--- config.mk ---
export PLATFORM = ihp-sg13g2
export DESIGN_NAME = tx_arbiter
export DESIGN_NICKNAME = d
export VERILOG_FILES = /design/src/rtl/router_pkg.sv /design/src/rtl/rr_select.sv /design/src/rtl/tx_arbiter.sv
export SDC_FILE = /design/constraint.sdc
export NUM_CORES = 1
export LEC_CHECK = 0
export BUFFER_PORTS_ARGS = -buffer_cell sg13g2_buf_2
export CORE_ASPECT_RATIO = 0.5
export CORE_MARGIN = 20
export CORE_UTILIZATION = 51
export CTS_CLUSTER_DIAMETER = 80
export CTS_CLUSTER_SIZE = 6
export DETAILED_ROUTE_END_ITERATION = 10
export HOLD_SLACK_MARGIN = 0.02
export PLACE_DENSITY = 0.89
export SYNTH_ARGS = -nofsm -noshare
export SYNTH_HDL_FRONTEND = slang
export SYNTH_HIERARCHICAL = 1
export SYNTH_SLANG_ARGS = --single-unit
export TNS_END_PERCENT = 30
--- constraint.sdc ---
create_clock -name Clk_S -period 3.15 [get_ports Clk_S]
set_clock_uncertainty 0.05 [all_clocks]
set_input_delay 0.4725 -clock Clk_S [delete_from_list [all_inputs] [get_ports Clk_S]]
set_output_delay 0.4725 -clock Clk_S [all_outputs]
set_load 0.05 [all_outputs]
--- src/rtl/router_pkg.sv ---
// Shared router definitions: packet width, transmit-arbiter state encoding and
// the default TX_Ready fall timeout.
package router_pkg;

  localparam int PKT_W            = 55;
  localparam int DEF_BUSY_TIMEOUT = 8;

  typedef logic [1:0] arb_state_t;

  localparam arb_state_t ST_IDLE      = 2'd0;
  localparam arb_state_t ST_ISSUE     = 2'd1;
  localparam arb_state_t ST_WAIT_BUSY = 2'd2;
  localparam arb_state_t ST_WAIT_DONE = 2'd3;

endpackage

--- src/rtl/rr_select.sv ---
// Combinational round-robin picker: first set request at or after ptr,
// wrapping modulo N_REQ. Outputs a one-hot grant and its index.
module rr_select #(
  parameter int N_REQ = 4,
  parameter int PTR_W = (N_REQ > 1) ? $clog2(N_REQ) : 1
) (
  input  logic [N_REQ-1:0] req,
  input  logic [PTR_W-1:0] ptr,
  output logic [N_REQ-1:0] gnt,
  output logic [PTR_W-1:0] idx
);

  int               j;
  logic [PTR_W-1:0] cand;

  // Scan from the farthest offset down so the closest hit to ptr wins last.
  always_comb begin
    gnt  = '0;
    idx  = '0;
    j    = 0;
    cand = '0;
    for (int k = N_REQ - 1; k >= 0; k--) begin
      j = int'(ptr) + k;
      if (j >= N_REQ) j = j - N_REQ;
      cand = PTR_W'(j);
      if (req[cand]) begin
        gnt       = '0;
        gnt[cand] = 1'b1;
        idx       = cand;
      end
    end
  end

endmodule

--- src/rtl/tx_arbiter.sv ---
// Round-robin arbiter sharing one serial transmitter between N_REQ packet
// requesters; latches the winner, drives the TX handshake and watches TX_Ready.
module tx_arbiter
  import router_pkg::*;
#(
  parameter int N_REQ        = 4,
  parameter int DATA_W       = PKT_W,
  parameter int BUSY_TIMEOUT = DEF_BUSY_TIMEOUT
) (
  input  logic                    Clk_S,
  input  logic                    Rst_n,
  input  logic [N_REQ*DATA_W-1:0] Req_Data,
  input  logic [N_REQ-1:0]        Req_Valid,
  output logic [N_REQ-1:0]        Req_Ack,
  output logic [N_REQ-1:0]        Grant,
  output logic [DATA_W-1:0]       TX_Data,
  output logic                    TX_Data_Valid,
  input  logic                    TX_Ready,
  output logic                    Busy,
  output logic                    Timeout_Err
);

  localparam int PTR_W = (N_REQ > 1) ? $clog2(N_REQ) : 1;
  localparam int CNT_W = $clog2(BUSY_TIMEOUT + 1);
  localparam logic [PTR_W-1:0] LAST_IDX = PTR_W'(N_REQ - 1);
  localparam logic [CNT_W-1:0] TMO_LAST = CNT_W'(BUSY_TIMEOUT - 1);

  arb_state_t        state_q, state_d;
  logic [PTR_W-1:0]  rr_ptr_q, rr_ptr_d;
  logic [DATA_W-1:0] hold_q, hold_d;
  logic [N_REQ-1:0]  grant_q, grant_d;
  logic [N_REQ-1:0]  ack_q, ack_d;
  logic [CNT_W-1:0]  cnt_q, cnt_d;
  logic              tmo_q, tmo_d;

  logic [N_REQ-1:0]  sel_gnt;
  logic [PTR_W-1:0]  sel_idx;

  rr_select #(
    .N_REQ (N_REQ),
    .PTR_W (PTR_W)
  ) u_rr_select (
    .req (Req_Valid),
    .ptr (rr_ptr_q),
    .gnt (sel_gnt),
    .idx (sel_idx)
  );

  always_comb begin
    state_d  = state_q;
    rr_ptr_d = rr_ptr_q;
    hold_d   = hold_q;
    grant_d  = grant_q;
    ack_d    = '0;
    cnt_d    = cnt_q;
    tmo_d    = 1'b0;
    case (state_q)
      ST_IDLE: begin
        // A busy transmitter blocks arbitration entirely, so no ack is given early.
        if (TX_Ready && (|Req_Valid)) begin
          for (int i = 0; i < N_REQ; i++) begin
            if (sel_gnt[i]) hold_d = Req_Data[i*DATA_W +: DATA_W];
          end
          grant_d  = sel_gnt;
          ack_d    = sel_gnt;
          rr_ptr_d = (sel_idx == LAST_IDX) ? '0 : sel_idx + PTR_W'(1);
          state_d  = ST_ISSUE;
        end
      end
      ST_ISSUE: begin
        if (TX_Ready) begin
          cnt_d   = '0;
          state_d = ST_WAIT_BUSY;
        end
      end
      ST_WAIT_BUSY: begin
        // The packet was already acked, so a timeout simply drops it.
        if (!TX_Ready) begin
          state_d = ST_WAIT_DONE;
        end else if (cnt_q == TMO_LAST) begin
          tmo_d   = 1'b1;
          grant_d = '0;
          state_d = ST_IDLE;
        end else begin
          cnt_d = cnt_q + CNT_W'(1);
        end
      end
      ST_WAIT_DONE: begin
        if (TX_Ready) begin
          grant_d = '0;
          state_d = ST_IDLE;
        end
      end
      default: state_d = ST_IDLE;
    endcase
  end

  always_ff @(posedge Clk_S or negedge Rst_n) begin
    if (!Rst_n) begin
      state_q  <= ST_IDLE;
      rr_ptr_q <= '0;
      hold_q   <= '0;
      grant_q  <= '0;
      ack_q    <= '0;
      cnt_q    <= '0;
      tmo_q    <= 1'b0;
    end else begin
      state_q  <= state_d;
      rr_ptr_q <= rr_ptr_d;
      hold_q   <= hold_d;
      grant_q  <= grant_d;
      ack_q    <= ack_d;
      cnt_q    <= cnt_d;
      tmo_q    <= tmo_d;
    end
  end

  assign Req_Ack       = ack_q;
  assign Grant         = grant_q;
  assign TX_Data       = hold_q;
  assign TX_Data_Valid = (state_q == ST_ISSUE);
  assign Busy          = (state_q != ST_IDLE);
  assign Timeout_Err   = tmo_q;

endmodule

==> impl_results.md, run 1 <==
* Worst Tran Pin Value at 535.1 ps
* Syn-to-layout area delta at 38.32%
* Critical Setup Path Class: reg2reg
* Switching share of power at 35.07%
* Lkg Pwr at 0.3541 uW
* Final #Nets at 1101
* Share of power burned in registers at 38.4%
* PD cells at 433.5 nW/um^2
* R2R depth at 12
* CTS resizes at 0
* CP required at 3270 ps
* CP max FO at 8
* Total core area at 15860 sq um
* Status: finished, violations left
* Area occupied by registers at 3527 sq um
* Post-place setup slack at 756.3 ps
* Die X at 222.7 um
* First-pass GRT wire length at 37200 um
* Clk Latency, worst-skew pair at 290 ps
* Die Y at 131.3 um
* Most used cell, CP: buf_1
* Kind of start point of the critical path: register
* CP startpoint: rr_ptr_q[1]
* Clock slew at the register clock pins of the worst setup and hold paths at 30 ps
* Die area at 29240 sq um
* GRT overflow at 0
* Port buffer count at 292
* Total Wirelength at 25320 um
* Hold/Removal Path Class: reg2reg
* Overall Global Routing Usage at 11.30%
* Vias post-DR at 5176
* Tapcells at 0
* Internal power at 3312 uW
* CTS Hold Buffers Added at 0
* Post-route setup TNS at 0 ps
* Largest net degree at the start of global routing at 17
* CTS buffer count at 17
* Sw Pwr at 1789 uW
* Final Hold Vio Count at 0
* Multi-input logic area at 4220 sq um
* Post-route DRC at 0
* Layout fillers at 732
* Initial Util at 53.65%
* Routability cong. at 0.6032
* Syn Std Cell Area at 8508 sq um
* Max-fanout violation count at 1
* Period utilisation layout at 72.44%
* Post-route minimum period at 2282 ps
* Root Buffer: buf_8
* Hold path start: rr_ptr_q[1]
* Max Cap Viol at 0
* Syn Area/Cell at 15.76 sq um
* R2R Path Start: rr_ptr_q[1]
* Family with the most delay on the worst path: buffers and inverters
* Post-synthesis sequential area ratio at 41.46%
* Number of iterations in the first detailed-routing pass at 4
* Max Clk Rate at 0.4383 GHz
* WP buf/inv at 5
* Post-route ant nets at 0
* Hold path depth at 2
* Slowest stage delay, CP at 440 ps
* Post-Syn Instances at 540
* Failing checks: fanout limit
* Slowest-stage cell, CP: a221oi_1
* DP HPWL at 21520 um
* Pins Over Slew Limit at 0
* Final hold slack at 250.1 ps
* Setup bufs post-CTS at 0
* Yosys warns at 4
* Layout cell share with drive strength beyond 1 at 36.48%
* Setup WS post-layout at 868.2 ps
* Crit path DAT at 2400 ps
* Register-to-register path setup slack at 870 ps
* Drt first-iter violations at 413
* Syn Nets at 767
* Number of global-route vias before repair at 5088
* Antenna violations before repair at 0
* Hold Path Sink: rr_ptr_q[1]
* Peak supply drop at 8.611 mV
* Unrepaired setup endpoints after global routing: false
* H-Tree Depth at 4
* Combinational Power Share at 40.4%
* Clock buffer depth at 2
* CP cell instances: buf_1, nand2b_1, nand2_1, a221oi_1, buf_1, buf_1, buf_1, buf_1, nand2b_1, o21ai_1, a21oi_1, mux2_1
* CTS tree: done
* Wire length per cell at 28.78 um
* Setup violations, final at 0
* Netlist cell types at 29
* Number of inserted diodes at 0
* Max-slew headroom at 78.66%
* Ports at 293
* Synthesized flop and latch total at 72
* FP Rows at 23
* DR vias/cell at 5.882
* CTS sink cnt at 72
* CP Capture Type: register
* Clock power share at 21.2%
* Reg-to-Reg End: TX_Data[33]
## layout by cell type, fill, tap and decap left out, types with 2 or more instances in the layout
| cell type | instances |
|---|---|
| nor2_1 | 10 |
| a21oi_1 | 64 |
| a22oi_1 | 2 |
| nor2b_1 | 3 |
| o21ai_1 | 121 |
| buf_1 | 63 |
| inv_1 | 24 |
| buf_16 | 16 |
| a221oi_1 | 4 |
| nand2b_1 | 109 |
| nor3_1 | 7 |
| or2_1 | 2 |
| dfrbpq_1 | 72 |
| mux2_1 | 51 |
| mux2_2 | 5 |
| buf_2 | 295 |
| nand3_1 | 3 |
| nand2_1 | 19 |
## cell usage after synthesis, drive strengths merged
cell	number	area, sq um
a21o	1	12.70
a21oi	64	580.6
a221oi	4	58.06
a22oi	2	21.70
and2	1	9.072
and3	1	12.70
buf	43	665.9
dfrbpq	72	3527
inv	17	94.35
mux2	56	1025
nand2	19	137.9
nand2b	110	1003
nand3	3	27.22
nor2	11	83.46
nor2b	3	27.22
nor3	7	63.50
nor4	1	10.89
o21ai	121	1098
or2	2	18.14
or4	1	16.33
xnor2	1	14.52
## cell type report
cell class / instances / share of cell area, %
clock buffers: 17 / 6.368
clock inverters: 8 / 0.3700
inverters: 17 / 0.8017
multi-input cells: 408 / 35.86
flip-flops and latches: 72 / 29.97
repair buffers: 358 / 26.63
## registers in the layout, summed over array words and instances (netlist names)
name	count
TX_Data	55
Req_Ack	4
Grant	4
cnt_q	4
state_q	2
rr_ptr_q	2
Timeout_Err	1
## how the worst max path moves through the flow
| stage | to | slack (ps) | cells after the start |
|---|---|---|---|
| floorplan | TX_Data[10] | 1600 | 9 |
| global placement | TX_Data[32] | 870 | 11 |
| detailed placement | TX_Data[33] | 760 | 11 |
| CTS | TX_Data[32] | 890 | 12 |
| global route | TX_Data[22] | 670 | 12 |
| finish | TX_Data[33] | 870 | 12 |
## layer usage
metal | wire length [um] | track usage, %
Metal2 | 15120 | 32.03
Metal3 | 8908 | 14.51
Metal4 | 1292 | 0.5846
Metal5 | 0 | 0
## cell families (layout without fill, tap and decap cells)
group	after synthesis	count (layout)	share of synthesized area [%]
AO/OA/AOI/OAI	192	192	20.81
AND/OR/NAND/NOR	159	159	16.57
flip-flops	72	72	41.46
buffers and inverters	60	400	8.936
multiplexers	56	56	12.05
XOR/XNOR	1	1	0.1706
## tightest hold or removal path, cell delays in order, from the launching register on
cell	delay, ps
dfrbpq_1	190
nand2_1	40
o21ai_1	40
## power by group through the flow
stage / combinational (uW) / sequential [uW] / clock, uW
after CTS: 2070 / 1960 / 1090
after global routing: 2200 / 1990 / 1130
after global placement: 2020 / 1960 / 0
after detailed placement: 2060 / 1970 / 0
final: 2060 / 1960 / 1080
after floorplan: 900 / 2550 / 0
## through the flow
step | util, % | instances | total power (uW) | area [sq um]
after floorplan | - | 540 | 3446 | 8508
after global placement | 69.21 | 855 | 3973 | 10980
after detailed placement | 69.21 | 855 | 4026 | 10980
after CTS | 74.21 | 880 | 5126 | 11770
after global routing | 74.21 | 880 | 5320 | 11770
final | 74.21 | 880 | 5101 | 11770
Power figures use the tool's default switching activity.
==> run 2: changes to the inputs <==
CORE_UTILIZATION = 43   (was 51)
PLACE_DENSITY = 0.79   (was 0.89)
clock period = 1.9 ns   (was 3.15 ns; I/O delays follow)
==> run 2 against run 1 <==
  * Sequential power rose by 65%
  * Cell count up 1.9%
  * Critical path type unchanged
  * First-iteration DRC count up 2.9%
  * Largest power group unchanged
  * Die area is 14% higher
  * The flow still finishes with violations (fanout limit)
  * Design area increased by 2.3%
  * Maximum frequency is 31% higher
  * Flip-flop and latch count unchanged
  * Power is 67% higher
  * Register-to-register slack got worse by 710 ps
==> impl_results.md, run 2 (synthesis gave the netlist of run 1 again) <==
* Status: finished, violations left
* Failing checks: fanout limit
* Total core area at 18780 sq um
* Number of iterations in the first detailed-routing pass at 5
* CP Capture Type: register
* Max Cap Viol at 0
* Post-route ant nets at 0
* CTS resizes at 0
* DP HPWL at 21760 um
* Overall Global Routing Usage at 9.596%
* Period utilisation layout at 91.64%
* Clk Latency, worst-skew pair at 290 ps
* Largest net degree at the start of global routing at 17
* Final #Nets at 1118
* Pins Over Slew Limit at 0
* Tapcells at 0
* Cell area after layout at 12030 sq um
* H-Tree Depth at 4
* Syn-to-layout area delta at 41.44%
* Initial Util at 45.30%
* Post-route setup TNS at 0 ps
* Lkg Pwr at 0.5164 uW
* Clock buffer depth at 2
* Most common cell after layout, fill and taps aside: buf_2
* CTS tree: done
* Hold/Removal Path Class: in2reg
* Max Clk Rate at 0.5743 GHz
* Area occupied by registers at 3527 sq um
* Multi-input logic area at 4220 sq um
* Ports at 293
* Vias post-DR at 5080
* FP Rows at 25
* Unrepaired setup endpoints after global routing: false
* Die area at 33320 sq um
* Die Y at 139.5 um
* Die X at 238.9 um
* Clock slew at the register clock pins of the worst setup and hold paths at 30 ps
* Post-route DRC at 0
* CP cell instances: nand2b_1, nand2_1, a221oi_1, buf_1, buf_2, buf_1, nor2b_1, a22oi_1, nand2_1, mux2_2
* Worst Tran Pin Value at 381.2 ps
* Routability cong. at 0.5696
* Setup WS post-layout at 158.8 ps
* Layout cell share with drive strength beyond 1 at 37.24%
* CTS buffer count at 17
* Number of inserted diodes at 0
* CTS Hold Buffers Added at 0
* Root Buffer: buf_8
* Wire length per cell at 27.63 um
* PD cells at 708.9 nW/um^2
* Slowest-stage cell, CP: a221oi_1
* Crit path DAT at 1860 ps
* Post-place setup slack at 44.56 ps
* Post-DP Area at 11240 sq um
* Final Hold Vio Count at 0
* DR vias/cell at 5.663
* Post-route minimum period at 1741 ps
* First-pass GRT wire length at 36170 um
* Setup bufs post-CTS at 0
* Peak supply drop at 16.53 mV
* Layout fillers at 1000
* Port buffer count at 292
* CTS sink cnt at 72
* Total Wirelength at 24780 um
* Slowest stage delay, CP at 330 ps
* Antenna violations before repair at 0
* Max-slew headroom at 84.80%
* Number of flip-flops under the largest register name at 55
* CP required at 2020 ps
* Kind of start point of the critical path: register
* Max-fanout violation count at 1
* Number of global-route vias before repair at 4884
* GRT overflow at 0
* CP max FO at 7
* Critical Setup Path Class: reg2reg
* Commonest non-fill, non-tap cells in the layout: 298 x buf_2, 121 x o21ai_1, 109 x nand2b_1, 72 x dfrbpq_1, 67 x buf_1
* Setup violations, final at 0
* Drt first-iter violations at 425
[run 2: cell types whose count changed in the layout (fill, tap and decap cells not counted)]
cell,previous run,this run
buf_1,63,67
buf_8,1,8
buf_4,0,3
buf_2,295,298
[run 2: final cells by class]
type	instances	area share, %
clock buffers	17	6.227
clock inverters	8	0.3619
inverters	17	0.7841
multi-input cells	408	35.07
flip-flops and latches	72	29.31
repair buffers	375	28.24
[run 2: worst paths after layout]
kind                             start          end  slack, ps  depth (start not counted)
max                        rr_ptr_q[1]  TX_Data[54]        160                         10
min                           TX_Ready   state_q[0]        140                          2
max reg2reg                rr_ptr_q[1]  TX_Data[54]        160                         10
min reg2reg                   Grant[0]     Grant[0]        250                          2
max in group asynchronous        Rst_n  TX_Data[28]       1140                          3
min in group asynchronous        Rst_n     Grant[1]        170                          1
[run 2: critical path, delay by kind of cell (launching register included)]
kind	cells	cell delay, ps
AOI/OAI and AO/OA	2	440
buffers and inverters	3	430
DFF	1	230
muxes	1	140
and+or+nand+nor	4	330
[run 2: layer usage]
metal   vias up  wire, um  track usage, %
Metal2     2275     15190           28.43
Metal1     2629         -               -
Metal4        2      1366          0.4108
Metal3      174      8215           11.70
Metal5        -         9               0
[run 2: through the flow]
step	utilization [%]	total power [uW]	instances	hold slack [ps]
global placement	59.86	6722	872	234.4
floorplan	-	5711	540	225.5
finish	64.08	8531	897	139.4
global route	64.08	8919	897	136.0
CTS	64.08	8590	897	123.4
detailed placement	59.86	6799	872	238.8
[run 2: where the power goes]
| group | internal, uW | switching [uW] |
|---|---|---|
| Sequential | 2990 | 254 |
| Clock | 1270 | 495 |
| Combinational | 1330 | 2190 |
